`src/rtl/snoop_dispatch_if.sv`:
```
// Snooper-to-dispatcher bus: snooper write port on one side, per-core
// forwarding port plus drop counter on the other.
interface snoop_dispatch_if #(
    parameter int unsigned PACKMEM_ADDR_WIDTH = 8,
    parameter int unsigned PACKMEM_DATA_WIDTH = 64,
    parameter int unsigned INC_WIDTH          = 8,
    parameter int unsigned N                  = 4,
    parameter int unsigned CNT_WIDTH          = 16
);
    logic [PACKMEM_ADDR_WIDTH-1:0] addr;
    logic [PACKMEM_DATA_WIDTH-1:0] wr_data;
    logic                          wr_en;
    logic [INC_WIDTH-1:0]          byte_inc;
    logic                          done;
    logic                          rdy;
    logic [N-1:0]                  rdy_for_sn;
    logic [N-1:0]                  rdy_for_sn_ack;
    logic [PACKMEM_ADDR_WIDTH-1:0] sn_addr;
    logic [PACKMEM_DATA_WIDTH-1:0] sn_wr_data;
    logic [INC_WIDTH-1:0]          sn_byte_inc;
    logic [N-1:0]                  sn_wr_en;
    logic [N-1:0]                  sn_done;
    logic [CNT_WIDTH-1:0]          drop_cnt;

    // Stimulus side: snooper and cores.
    modport master (
        output addr, wr_data, wr_en, byte_inc, done, rdy_for_sn,
        input  rdy, rdy_for_sn_ack, sn_addr, sn_wr_data, sn_byte_inc, sn_wr_en, sn_done,
               drop_cnt
    );

    // Dispatcher side.
    modport slave (
        input  addr, wr_data, wr_en, byte_inc, done, rdy_for_sn,
        output rdy, rdy_for_sn_ack, sn_addr, sn_wr_data, sn_byte_inc, sn_wr_en, sn_done,
               drop_cnt
    );
endinterface

```
`src/rtl/snoop_dispatch.sv`:
```
// Binds the packet snooper to one of N packetfilter cores per packet and
// forwards its writes with one cycle of latency. A core that withdraws its
// ready mid-packet causes the rest of the packet to be swallowed and counted.
module snoop_dispatch #(
    parameter int unsigned PACKMEM_ADDR_WIDTH = 8,
    parameter int unsigned PACKMEM_DATA_WIDTH = 64,
    parameter int unsigned INC_WIDTH          = 8,
    parameter int unsigned N                  = 4,
    parameter int unsigned MODE               = 0,
    parameter int unsigned CNT_WIDTH          = 16
) (
    input logic             clk,
    input logic             rst,
    snoop_dispatch_if.slave bus
);
    localparam int unsigned SEL_WIDTH = (N > 1) ? $clog2(N) : 1;

    typedef enum logic [1:0] {IDLE, ACTIVE, FLUSH} state_t;

    state_t                        state;
    logic [SEL_WIDTH-1:0]          sel;
    logic [SEL_WIDTH-1:0]          ptr;
    logic [N-1:0]                  ack_q;
    logic                          rdy_q;
    logic [PACKMEM_ADDR_WIDTH-1:0] addr_q;
    logic [PACKMEM_DATA_WIDTH-1:0] data_q;
    logic [INC_WIDTH-1:0]          inc_q;
    logic [N-1:0]                  wr_en_q;
    logic [N-1:0]                  done_q;
    logic [CNT_WIDTH-1:0]          drop_q;

    logic [SEL_WIDTH-1:0]          pick;
    logic [SEL_WIDTH-1:0]          pick_next;
    logic [N-1:0]                  pick_onehot;
    logic [N-1:0]                  sel_onehot;

    // Choose the next core: first ready core at or above the search base, wrapping.
    always_comb begin
        int unsigned base;
        int unsigned idx;
        logic        found;
        base  = (MODE == 0) ? 32'(ptr) : 32'd0;
        idx   = 0;
        found = 1'b0;
        pick  = '0;
        for (int unsigned off = 0; off < N; off++) begin
            idx = base + off;
            if (idx >= N) idx = idx - N;
            if (!found && bus.rdy_for_sn[SEL_WIDTH'(idx)]) begin
                found = 1'b1;
                pick  = SEL_WIDTH'(idx);
            end
        end
        pick_next   = (32'(pick) == N - 1) ? '0 : pick + 1'b1;
        pick_onehot = N'(1) << pick;
        sel_onehot  = N'(1) << sel;
    end

    // Dispatch FSM. The grant pulse is registered in IDLE; the following edge
    // commits to ACTIVE, so a grant always costs at least one IDLE cycle.
    always_ff @(posedge clk or negedge rst) begin
        if (!rst) begin
            state   <= IDLE;
            sel     <= '0;
            ptr     <= '0;
            ack_q   <= '0;
            rdy_q   <= 1'b0;
            addr_q  <= '0;
            data_q  <= '0;
            inc_q   <= '0;
            wr_en_q <= '0;
            done_q  <= '0;
            drop_q  <= '0;
        end else begin
            ack_q   <= '0;
            wr_en_q <= '0;
            done_q  <= '0;
            case (state)
                IDLE: begin
                    if (ack_q != '0) begin
                        state <= ACTIVE;
                        rdy_q <= 1'b1;
                    end else if (bus.rdy_for_sn != '0) begin
                        sel   <= pick;
                        ptr   <= pick_next;
                        ack_q <= pick_onehot;
                    end
                end
                ACTIVE: begin
                    addr_q <= bus.addr;
                    data_q <= bus.wr_data;
                    inc_q  <= bus.byte_inc;
                    if (bus.done) begin
                        // done beats a simultaneous loss of ready
                        wr_en_q <= bus.wr_en ? sel_onehot : '0;
                        done_q  <= sel_onehot;
                        state   <= IDLE;
                        rdy_q   <= 1'b0;
                    end else if (!bus.rdy_for_sn[sel]) begin
                        state <= FLUSH;
                        if (drop_q != '1) drop_q <= drop_q + 1'b1;
                    end else begin
                        wr_en_q <= bus.wr_en ? sel_onehot : '0;
                    end
                end
                FLUSH: begin
                    if (bus.done) begin
                        state <= IDLE;
                        rdy_q <= 1'b0;
                    end
                end
                default: begin
                    state <= IDLE;
                    rdy_q <= 1'b0;
                end
            endcase
        end
    end

    assign bus.rdy            = rdy_q;
    assign bus.rdy_for_sn_ack = ack_q;
    assign bus.sn_addr        = addr_q;
    assign bus.sn_wr_data     = data_q;
    assign bus.sn_byte_inc    = inc_q;
    assign bus.sn_wr_en       = wr_en_q;
    assign bus.sn_done        = done_q;
    assign bus.drop_cnt       = drop_q;
endmodule
```
`src/flat_wrapper.sv`:
```
// flat-port wrapper written by rule: the top's interface ports become plain ports
module snoop_dispatch_flat 
#(
    parameter int unsigned PACKMEM_ADDR_WIDTH = 8,
    parameter int unsigned PACKMEM_DATA_WIDTH = 64,
    parameter int unsigned INC_WIDTH          = 8,
    parameter int unsigned N                  = 4,
    parameter int unsigned MODE               = 0,
    parameter int unsigned CNT_WIDTH          = 16
)
  (clk, rst, bus_addr, bus_wr_data, bus_wr_en, bus_byte_inc, bus_done, bus_rdy_for_sn, bus_rdy, bus_rdy_for_sn_ack, bus_sn_addr, bus_sn_wr_data, bus_sn_byte_inc, bus_sn_wr_en, bus_sn_done, bus_drop_cnt);
  snoop_dispatch_if #(.PACKMEM_ADDR_WIDTH(PACKMEM_ADDR_WIDTH), .PACKMEM_DATA_WIDTH(PACKMEM_DATA_WIDTH), .INC_WIDTH(INC_WIDTH), .N(N), .CNT_WIDTH(CNT_WIDTH)) bus_i ();
  input logic clk;
  input logic rst;
  input wire logic [$bits(bus_i.addr)-1:0] bus_addr;
  input wire logic [$bits(bus_i.wr_data)-1:0] bus_wr_data;
  input wire logic [$bits(bus_i.wr_en)-1:0] bus_wr_en;
  input wire logic [$bits(bus_i.byte_inc)-1:0] bus_byte_inc;
  input wire logic [$bits(bus_i.done)-1:0] bus_done;
  input wire logic [$bits(bus_i.rdy_for_sn)-1:0] bus_rdy_for_sn;
  output wire logic [$bits(bus_i.rdy)-1:0] bus_rdy;
  output wire logic [$bits(bus_i.rdy_for_sn_ack)-1:0] bus_rdy_for_sn_ack;
  output wire logic [$bits(bus_i.sn_addr)-1:0] bus_sn_addr;
  output wire logic [$bits(bus_i.sn_wr_data)-1:0] bus_sn_wr_data;
  output wire logic [$bits(bus_i.sn_byte_inc)-1:0] bus_sn_byte_inc;
  output wire logic [$bits(bus_i.sn_wr_en)-1:0] bus_sn_wr_en;
  output wire logic [$bits(bus_i.sn_done)-1:0] bus_sn_done;
  output wire logic [$bits(bus_i.drop_cnt)-1:0] bus_drop_cnt;
  assign bus_i.addr = bus_addr;
  assign bus_i.wr_data = bus_wr_data;
  assign bus_i.wr_en = bus_wr_en;
  assign bus_i.byte_inc = bus_byte_inc;
  assign bus_i.done = bus_done;
  assign bus_i.rdy_for_sn = bus_rdy_for_sn;
  assign bus_rdy = bus_i.rdy;
  assign bus_rdy_for_sn_ack = bus_i.rdy_for_sn_ack;
  assign bus_sn_addr = bus_i.sn_addr;
  assign bus_sn_wr_data = bus_i.sn_wr_data;
  assign bus_sn_byte_inc = bus_i.sn_byte_inc;
  assign bus_sn_wr_en = bus_i.sn_wr_en;
  assign bus_sn_done = bus_i.sn_done;
  assign bus_drop_cnt = bus_i.drop_cnt;
  snoop_dispatch #(.PACKMEM_ADDR_WIDTH(PACKMEM_ADDR_WIDTH), .PACKMEM_DATA_WIDTH(PACKMEM_DATA_WIDTH), .INC_WIDTH(INC_WIDTH), .N(N), .MODE(MODE), .CNT_WIDTH(CNT_WIDTH)) u_core (.clk(clk), .rst(rst), .bus(bus_i));
endmodule
```
`config.mk`:
```
export PLATFORM = asap7
export DESIGN_NAME = snoop_dispatch_flat
export DESIGN_NICKNAME = d
export VERILOG_FILES = /design/src/rtl/snoop_dispatch_if.sv /design/src/rtl/snoop_dispatch.sv /design/src/flat_wrapper.sv
export SDC_FILE = /design/constraint.sdc
export NUM_CORES = 1
export LEC_CHECK = 0
export ABC_AREA = 1
export BUFFER_PORTS_ARGS = -buffer_cell BUFx4_ASAP7_75t_R
export CAP_MARGIN = 10
export CORE_UTILIZATION = 30
export CORNER = WC
export DETAILED_ROUTE_END_ITERATION = 12
export HOLD_SLACK_MARGIN = 2.0
export PLACE_DENSITY = 0.61
export SYNTH_ARGS = -nofsm -noshare
export SYNTH_HDL_FRONTEND = slang
export SYNTH_SLANG_ARGS = --single-unit
```
`constraint.sdc`:
```
# times in ps, capacitances in fF
create_clock -name clk -period 960 [get_ports clk]
set_input_delay 48 -clock clk [delete_from_list [all_inputs] [get_ports clk]]
set_output_delay 48 -clock clk [all_outputs]
set_load 1 [all_outputs]
```
==> impl_metrics.yaml, run 1 <==
power_and_ir_drop:
  leakage_nw: 1380
  power_frac_seq_pct: 31.6
  ir_worst_vdd_mv: 2.18
  p_comb_share_pct: 48.1
  power.clock.fraction_pct: 20.2
  internal_power_mw: 0.403
  p_per_area_nw_per_um2: 4930
  swShare_pct: 35.5
  switching_power_mw: 0.222
grt:
  grt_first_pass_wirelength_um: 3050
  grt_max_degree: 79
  grt_usage_pct: 6.82
  overflow: 0
  grt_pass1_vias: 6253
critical_path:
  startpoint_type: "register"
  worstPathRequired_ps: 1047
  end_kind: "register"
  critPathMaxFanout: 28
  critPathArrivalTime_ps: 613
  critPathKind: "register to register"
cts:
  cts.clk_slew.worst_paths_ps: 20
  clkLatencyLatePin_ps: 122
  cts_buffer_depth: 2
  htreeDepth: 4
  cts_tree: "done"
  clock_sinks: 115
  clockRootBuffer: "BUFx4"
  cts_made_buffers: 17
synthesis:
  synthCells: 587
  yosys_register_bits: 115
  syn_area_um2: 82.6
  synth_compound_area_share_pct: 13.6
  synth.area.top_cells: "DFFASRHQNx1 53%, NOR2x1 10%, AO21x1 8.7%"
  ys_seq_area_share_pct: 52.8
  synth_top_area_cell: "DFFASRHQNx1"
  synth_top_area_share_pct: 52.8
  postSynthAreaPerCell_um2: 0.141
  synth_cell_type_count: 29
  synthXorXnorAreaFrac_pct: 2.91
  synth_fa_ha_area_share_pct: 0
  synth-simple-area-share_pct: 21.1
  yosys_warnings: 1
  synth_comb_area_leader: "simple AND/OR/NAND/NOR gates"
placed_design:
  dp_slack_ps: 437
  dp.cells: 1001
  gp_congestion: 0.506
  port_buffers: 196
  dp_hpwl_um: 1380
finish:
  drive_gt1_share_pct: 41.4
  stdcell_count: 1200
  nets: 1153
  n_antenna_cell: 0
  final_cell_mix: "196 x BUFx4, 170 x BUFx2, 121 x INVx1, 115 x DFFASRHQNx1, 115 x TIEHIx1"
  synthToLayoutAreaGrowth_pct: 54.0
  final_common_cell: "BUFx4"
routing:
  drt_iter0_drc: 173
  wl_m4_um: 198
  wl_m2_um: 793
  drt-total-wl_um: 1910
  ant_nets: 0
  wl_per_cell_um: 1.59
  vias: 6574
  wl_m3_um: 830
  drc: 0
  viasPerCell: 5.48
  drt_pass1_iterations: 3
floorplanning:
  rows: 61
  die_x_um: 18.6
  start_util_pct: 30.3
  die_area_um2: 346
  die_h_um: 18.6
  pin_count: 197
  core_area_um2: 272
run:
  max_cap_viol_count: 0
timing:
  setup_viol: 0
  final.setup.tns_ps: 0
  slew_headroom_pct: 23.3
  rsz0062_at_grt: "false"
  hold_viol_final: 0
  finalCriticalPeriod_ps: 526
  fmax_mhz: 1900
  worst-slew-pin-transition_ps: 245
  fin_skew_ps: 7.49
  period_share_pct: 54.8
  worst_slack_ps: 434
  finalMaxSlewViolations: 0
status:
  status: "finished clean"
worst_hold_path:
  hold_path_class: "primary input to register"
-- repair_timing --
action                                  in CTS  in global routing
hold buffers                               166                  1
setup buffers                                0                  0
endpoints found under the hold margin      143                  1
endpoints found under the setup margin       0                  0
-- final cells by class --
type	instances	area (µm²)
tie	115	5.03
tap	122	3.56
inverter	131	5.96
clock inverter	6	0.467
timing repair buffer	367	32.7
sequential	115	43.6
clock buffer	26	4.75
multi-input combinational	318	31.1
fill	1399	145
-- registers in the layout, summed over array words and instances, names as in the netlist --
signal	flops
u_core.bus.rdy_for_sn_ack	4
u_core.sel	2
u_core.bus.sn_wr_data	64
u_core.bus.sn_addr	8
u_core.state	2
u_core.ptr	2
u_core.bus.rdy	1
u_core.bus.drop_cnt	16
u_core.bus.sn_byte_inc	8
u_core.bus.sn_wr_en	4
u_core.bus.sn_done	4
-- synth_stat cells --
cell,instances
XOR2x2,14
NOR2x1,96
AOI21x1,9
DFFASRHQNx1,115
INVx1,121
BUFx6f,1
OAI21x1,20
AND5x1,1
XNOR2x2,1
INVx2,7
AND2x2,7
AO21x1,82
NOR2x2,5
AOI22x1,1
AND4x1,3
BUFx12f,1
OR3x1,2
INVx6,1
BUFx2,19
AND3x1,18
OA21x2,3
AO31x2,1
NOR3x1,1
TIEHIx1,1
BUFx3,1
NAND2x1,44
NAND2x2,6
INVx3,2
NAND3x1,4
-- power groups by stage --
stage	combinational (mW)	sequential (mW)	clock (mW)
5_1_grt	0.319	0.201	0.133
3_3_place_gp	0.293	0.200	0
2_1_floorplan	0.202	0.195	0
6_report	0.302	0.198	0.127
3_5_place_dp	0.294	0.200	0
4_1_cts	0.304	0.199	0.129
-- path summary, 6_finish.rpt --
check                                            start                                     to  slack [ps]  cells past startpoint
hold / removal                       bus_rdy_for_sn[2]            u_core.state[1]$_DFFE_PN0P_          12                      5
setup reg to reg           u_core.state[1]$_DFFE_PN0P_     u_core.bus.drop_cnt[7]$_DFFE_PN0P_         434                      6
max in group asynchronous                          rst  u_core.bus.sn_wr_data[49]$_DFFE_PN0P_         861                      4
min in group asynchronous                          rst  u_core.bus.sn_wr_data[12]$_DFFE_PN0P_          16                      4
hold reg to reg             u_core.bus.rdy$_DFFE_PN0P_             u_core.bus.rdy$_DFFE_PN0P_          84                      1
setup / recovery           u_core.state[1]$_DFFE_PN0P_     u_core.bus.drop_cnt[7]$_DFFE_PN0P_         434                      6
-- critical path, stage by stage, from the launching register on --
cell and delay, ps:
DFFASRHQNx1 108, INVx1 38, NOR2x1 68, INVx1 52, AOI21x1 37, NAND2x2 114
OA21x2 71
-- stage by stage --
stage	hold WS (ps)	util, %	power, mW	area, µm²
floorplan	19.8	-	0.397	87.6
global placement	82.6	40.3	0.492	110
detailed placement	84.1	40.3	0.494	110
CTS	3.61	46.7	0.632	127
global route	12.8	46.7	0.654	127
finish	12.4	46.7	0.627	127
-- cell families (layout without fill, tap and decap cells) --
kind of cell,Yosys count,count (layout)
buf+inv,153,530
other cells,1,115
simple gates,187,187
xor+xnor,15,15
compound gates,116,116
flops,115,115
-- layer usage --
layer / GRT usage (%) / up-vias
M1: - / 2611
M2: 16.6 / 3478
M3: 12.2 / 383
M4: 2.67 / 100
M5: 2.40 / 2
M6: 0 / 0
M7: 0 / -
No activity file was read; power rests on OpenSTA's default activity.
==> run 2, diff against run 1 <==
- PLACE_DENSITY: 0.61 -> 0.62
- clock period: 960 -> 470 ps (I/O delays scaled with it)
==> run 2 against run 1 <==
Net effect: via count increased by 7.9%; power increased by 120%; largest cell class unchanged; first-iteration DRC count decreased by 26%; sequential share of layout area decreased by 2.1 points; critical endpoint unchanged; maximum frequency increased by 17%; clock-buffer cell count decreased by 3; largest power group unchanged; critical path type unchanged.
==> impl_metrics.yaml, run 2 (synthesized netlist as in run 1, its figures left out) <==
critical_path:
  cpMaxStageDelayCell: "DFFASRHQNx1"
  cp_top_family: "simple AND/OR/NAND/NOR gates"
  cp_num_buf_inv: 2
  critPathKind: "register to register"
  worstPathRequired_ps: 560
  critPathMaxFanout: 11
  startpoint_type: "register"
  ff2ff_path_depth: 8
  slowest_delay_ps: 109
  cp_common_cell: "AND2x2"
  setup.worst_path.start: "u_core.sel[1]$_DFFE_PN0P_"
  reg2reg_from: "u_core.sel[1]$_DFFE_PN0P_"
  worstPathCellList: "INVx1 -> AND2x2 -> NAND2x1 -> AND3x1 -> AND2x2 -> NAND2x2 -> BUFx3 -> OA21x2"
  critPathArrivalTime_ps: 539
  r2r-end: "u_core.bus.drop_cnt[7]$_DFFE_PN0P_"
  r2r_setup_slack_ps: 21
  end_kind: "register"
grt:
  grt_first_pass_wirelength_um: 3290
  grt_max_degree: 71
  overflow: 0
  grt_pass1_vias: 6815
  grt_usage_pct: 7.45
cts:
  clockRootBuffer: "BUFx4"
  cts_tree: "done"
  clkLatencyLatePin_ps: 123
  cts_made_buffers: 17
  cts.clk_slew.worst_paths_ps: 22
  htreeDepth: 4
  cts_buffer_depth: 2
  clock_sinks: 115
routing:
  wl_per_cell_um: 1.60
  viasPerCell: 5.43
  drt-total-wl_um: 2090
  wl_m4_um: 224
  wl_m2_um: 792
  vias: 7094
  drc: 0
  drt_pass1_iterations: 2
  drt_iter0_drc: 128
  ant_nets: 0
  wl_m3_um: 996
timing:
  finalCriticalPeriod_ps: 449
  fin_skew_ps: 7.45
  setup_viol: 0
  finalMaxSlewViolations: 0
  period_share_pct: 95.5
  slew_headroom_pct: 36.6
  rsz0062_at_grt: "false"
  hold_viol_final: 0
  final.setup.tns_ps: 0
  worst-slew-pin-transition_ps: 203
  fmax_mhz: 2230
floorplanning:
  die_area_um2: 346
  rows: 61
  die_h_um: 18.6
  die_x_um: 18.6
  pin_count: 197
  start_util_pct: 30.3
  core_area_um2: 272
power_and_ir_drop:
  switching_power_mw: 0.492
  internal_power_mw: 0.900
  leakage_nw: 1520
  ir_worst_vdd_mv: 5.44
  swShare_pct: 35.3
  p_comb_share_pct: 53.0
  p_per_area_nw_per_um2: 10300
  power_frac_seq_pct: 28.6
  power.clock.fraction_pct: 18.4
finish:
  final_area_um2: 135
  n_antenna_cell: 0
  largest_reg_flops: 64
  final_cell_mix: "270 x BUFx2, 196 x BUFx4, 121 x INVx1, 115 x DFFASRHQNx1, 115 x TIEHIx1"
  drive_gt1_share_pct: 46.7
  nets: 1260
  final_common_cell: "BUFx2"
  synthToLayoutAreaGrowth_pct: 63.8
status:
  status: "finished clean"
placed_design:
  gp_congestion: 0.510
  dpl_cell_area_um2: 111
  dp_hpwl_um: 1410
  port_buffers: 196
worst_hold_path:
  hold_path_class: "primary input to register"
  min_to: "u_core.state[1]$_DFFE_PN0P_"
  holdPathStages: 6
  worstHoldStart: "bus_rdy_for_sn[2]"
run:
  max_cap_viol_count: 0
run 2: cell count changes in the layout (fill, tap and decap cells not counted), sizes merged:
| cell | delta |
|---|---|
| BUF | +104 |
| INV | +3 |
run 2: timing repair:
item,4_1_cts,5_1_grt
hold endpoints to repair,151,29
setup buffers,0,5
hold buffers,212,42
endpoints found under the setup margin,0,10
run 2: area by class of cell:
type                            instances  area [µm²]
Clock buffer                           23        4.30
Fill cell                            1361         137
Sequential cell                       115        43.6
Tie cell                              115        5.03
Timing Repair Buffer                  474        40.9
Clock inverter                          9       0.831
Multi-Input combinational cell        318        31.1
Tap cell                              122        3.56
Inverter                              131        5.96
run 2: worst reg2reg max path, stage by stage (launching register included):
cell and delay [ps]:
DFFASRHQNx1 109, INVx1 34, AND2x2 43, NAND2x1 14, AND3x1 33, AND2x2 40
NAND2x2 36, BUFx3 61, OA21x2 45
run 2: worst max-delay path by stage:
stage                                            end  depth (start not counted)
2_1_floorplan              u_core.ptr[0]$_DFFE_PN0P_                         11
3_3_place_gp               u_core.ptr[0]$_DFFE_PN0P_                         11
3_5_place_dp               u_core.ptr[0]$_DFFE_PN0P_                         11
4_1_cts           u_core.bus.drop_cnt[7]$_DFFE_PN0P_                          8
5_1_grt        u_core.bus.sn_wr_data[50]$_DFFE_PN0P_                          7
6_report          u_core.bus.drop_cnt[7]$_DFFE_PN0P_                          8
run 2: power by group through the flow:
stage / logic (mW) / clock network (mW) / registers [mW]
after floorplan: 0.412 / 0 / 0.397
after global placement: 0.611 / 0 / 0.401
after detailed placement: 0.612 / 0 / 0.403
after CTS: 0.713 / 0.262 / 0.399
after global routing: 0.779 / 0.271 / 0.405
final: 0.739 / 0.256 / 0.399
run 2: per-stage QoR:
stage	worst slack (ps)	std cells	hold WS [ps]	util [%]	power, mW
4_1_cts	7.74	1260	-60.2	48.4	1.37
3_3_place_gp	18.9	1016	66.9	40.8	1.01
3_5_place_dp	16.1	1016	65.5	40.8	1.02
2_1_floorplan	27.0	701	-4.75	-	0.809
6_report	21.1	1307	12.4	49.7	1.39
5_1_grt	1.06	1307	5.01	49.7	1.46
run 2: per-layer routing:
layer / global-route usage, % / share of wire [%]
M2: 17.1 / 38
M3: 14.4 / 48
M4: 2.98 / 11
M5: 2.28 / 3.8
M6: 0 / 0
M7: 0 / 0
==> run 3, diff against run 2 <==
- PLACE_DENSITY: 0.62 -> unset
==> run 3 against run 2 <==
Net effect: cell count decreased by 0.46%; power decreased by 1.0%; sequential share of layout area increased by 0.070 points; critical endpoint is now u_core.bus.drop_cnt[13]$_DFFE_PN0P_; utilization decreased by 0.11 points; highest routed layer unchanged; wire length decreased by 2.3%; critical path depth increased by 1; maximum frequency decreased by 0.18%; global-route usage decreased by 0.30 points; hold slack got worse by 5.5 ps.
==> impl_metrics.yaml, run 3 (synthesized netlist as in run 1, its figures left out) <==
power_and_ir_drop:
  switching_power_mw: 0.504
  p_comb_share_pct: 53.1
  swShare_pct: 36.5
  ir_worst_vdd_mv: 4.94
  leakage_nw: 1500
  power.clock.fraction_pct: 18.0
  p_per_area_nw_per_um2: 10200
  finalPower_mw: 1.38
  power_frac_seq_pct: 28.9
  internal_power_mw: 0.874
finish:
  stdcell_count: 1301
  drive_gt1_share_pct: 46.4
  final_common_cell: "BUFx2"
  final_cell_mix: "261 x BUFx2, 196 x BUFx4, 121 x INVx1, 115 x DFFASRHQNx1, 115 x TIEHIx1"
  fillers: 1429
  n_antenna_cell: 0
  final_area_um2: 135
  nets: 1254
  synthToLayoutAreaGrowth_pct: 63.4
  largest_reg_flops: 64
routing:
  wl_per_cell_um: 1.57
  drt_iter0_drc: 117
  ant_nets: 0
  wl_m2_um: 806
  wl_m4_um: 195
  wl_m3_um: 951
  drt_pass1_iterations: 3
  viasPerCell: 5.38
  drc: 0
  drt-total-wl_um: 2050
  vias: 6993
critical_path:
  worstPathCellList: "INVx1 -> AND2x2 -> NAND2x1 -> AND3x1 -> AND2x2 -> NAND2x2 -> BUFx5 -> NAND2x1 -> OAI21x1"
  cpMaxStageDelayCell: "DFFASRHQNx1"
  critPathKind: "register to register"
  ff2ff_path_depth: 9
  worstPathRequired_ps: 556
  r2r-end: "u_core.bus.drop_cnt[13]$_DFFE_PN0P_"
  startpoint_type: "register"
  end_kind: "register"
  reg2reg_from: "u_core.sel[1]$_DFFE_PN0P_"
  critPathMaxFanout: 12
  slowest_delay_ps: 114
  critPathArrivalTime_ps: 536
  r2r_setup_slack_ps: 20
cts:
  clockRootBuffer: "BUFx4"
  cts.clk_slew.worst_paths_ps: 23
  cts_tree: "done"
  htreeDepth: 4
  cts_buffer_depth: 2
  clock_sinks: 115
  clkLatencyLatePin_ps: 122
  cts_made_buffers: 17
timing:
  fin_skew_ps: 8.66
  final.setup.tns_ps: 0
  hold_viol_final: 0
  finalMaxSlewViolations: 0
  period_share_pct: 95.7
  setup_viol: 0
  holdWs_ps: 6.97
  fmax_mhz: 2220
  rsz0062_at_grt: "false"
  slew_headroom_pct: 46.1
  worst-slew-pin-transition_ps: 172
  finalCriticalPeriod_ps: 450
floorplanning:
  pin_count: 197
  rows: 61
  start_util_pct: 30.3
  die_h_um: 18.6
  core_area_um2: 272
  die_area_um2: 346
  die_x_um: 18.6
grt:
  m2_usage_pct: 16.7
  grt_pass1_vias: 6694
  busiest_layer: "M2"
  grtUsagem4_pct: 2.39
  grt_max_degree: 67
  grt_usage_pct: 7.15
  overflow: 0
  grt_first_pass_wirelength_um: 3210
  grt.m3_usage_pct: 13.6
placed_design:
  dp_hpwl_um: 1410
  gp_congestion: 0.507
  port_buffers: 196
  dp.cells: 1015
  dpl_cell_area_um2: 111
worst_hold_path:
  hold_path_class: "primary input to asynchronous set/reset pin"
run:
  max_cap_viol_count: 0
status:
  status: "finished clean"
[run 3: cell count changes in the layout (fill, tap and decap cells not counted)]
cell	before	now
BUFx3	2	3
INVx5	2	3
CKINVDCx6p67	0	2
BUFx10	19	16
INVx4	5	2
INVx3	3	5
BUFx6f	5	2
BUFx5	3	5
BUFx8	2	1
BUFx4f	0	1
BUFx2	270	261
INVx6	2	6
[run 3: worst max-delay path by stage]
| stage | from | to | slack, ps | cells past startpoint |
|---|---|---|---|---|
| after CTS | u_core.sel[1]$_DFFE_PN0P_ | u_core.bus.drop_cnt[7]$_DFFE_PN0P_ | 5 | 8 |
| final | u_core.sel[1]$_DFFE_PN0P_ | u_core.bus.drop_cnt[13]$_DFFE_PN0P_ | 20 | 9 |
| after global routing | u_core.ptr[0]$_DFFE_PN0P_ | u_core.bus.rdy_for_sn_ack[0]$_DFF_PN0_ | 4 | 12 |
| after global placement | u_core.sel[1]$_DFFE_PN0P_ | u_core.bus.drop_cnt[7]$_DFFE_PN0P_ | 18 | 8 |
| after floorplan | u_core.ptr[0]$_DFFE_PN0P_ | u_core.ptr[0]$_DFFE_PN0P_ | 27 | 11 |
| after detailed placement | u_core.sel[1]$_DFFE_PN0P_ | u_core.bus.drop_cnt[4]$_DFFE_PN0P_ | 10 | 9 |
[run 3: area by class of cell]
class	instances	area [µm²]	area share [%]
timing repair buffer	468	40.4	29.9
sequential	115	43.6	32.3
clock buffer	17	3.37	2.50
multi-input combinational	318	31.1	23.0
tie	115	5.03	3.73
clock inverter	15	1.98	1.47
tap	122	3.56	2.64
inverter	131	5.96	4.42
[run 3: what timing repair did]
action / 4_1_cts / 5_1_grt
setup buffers: 0 / 2
hold endpoints to repair: 158 / 23
setup endpoints to repair: 0 / 11
hold buffers: 211 / 41
[run 3: metal layers]
metal	up-vias	part of all wire (%)
M1	2813	-
M2	3711	39
M3	370	47
M4	99	9.5
M5	0	4.4
M6	0	0
M7	-	0
[run 3: worst max-delay path: cells and delay by family, from the launching register on]
kind	cells	cell delay (ps)
AOI/OAI and AO/OA	1	14
DFF	1	114
buffers and inverters	2	91
and+or+nand+nor	6	191
[run 3: power by group through the flow]
stage	combinational, mW	clock [mW]	sequential, mW
6_report	0.733	0.248	0.399
5_1_grt	0.773	0.261	0.406
4_1_cts	0.712	0.252	0.399
3_5_place_dp	0.612	0	0.403
3_3_place_gp	0.611	0	0.402
2_1_floorplan	0.412	0	0.397
[run 3: through the flow]
stage	util (%)	setup slack, ps
after detailed placement	40.8	10.1
after floorplan	-	27.0
after CTS	48.4	5.50
final	49.6	20.2
after global placement	40.8	18.2
after global routing	49.6	3.65
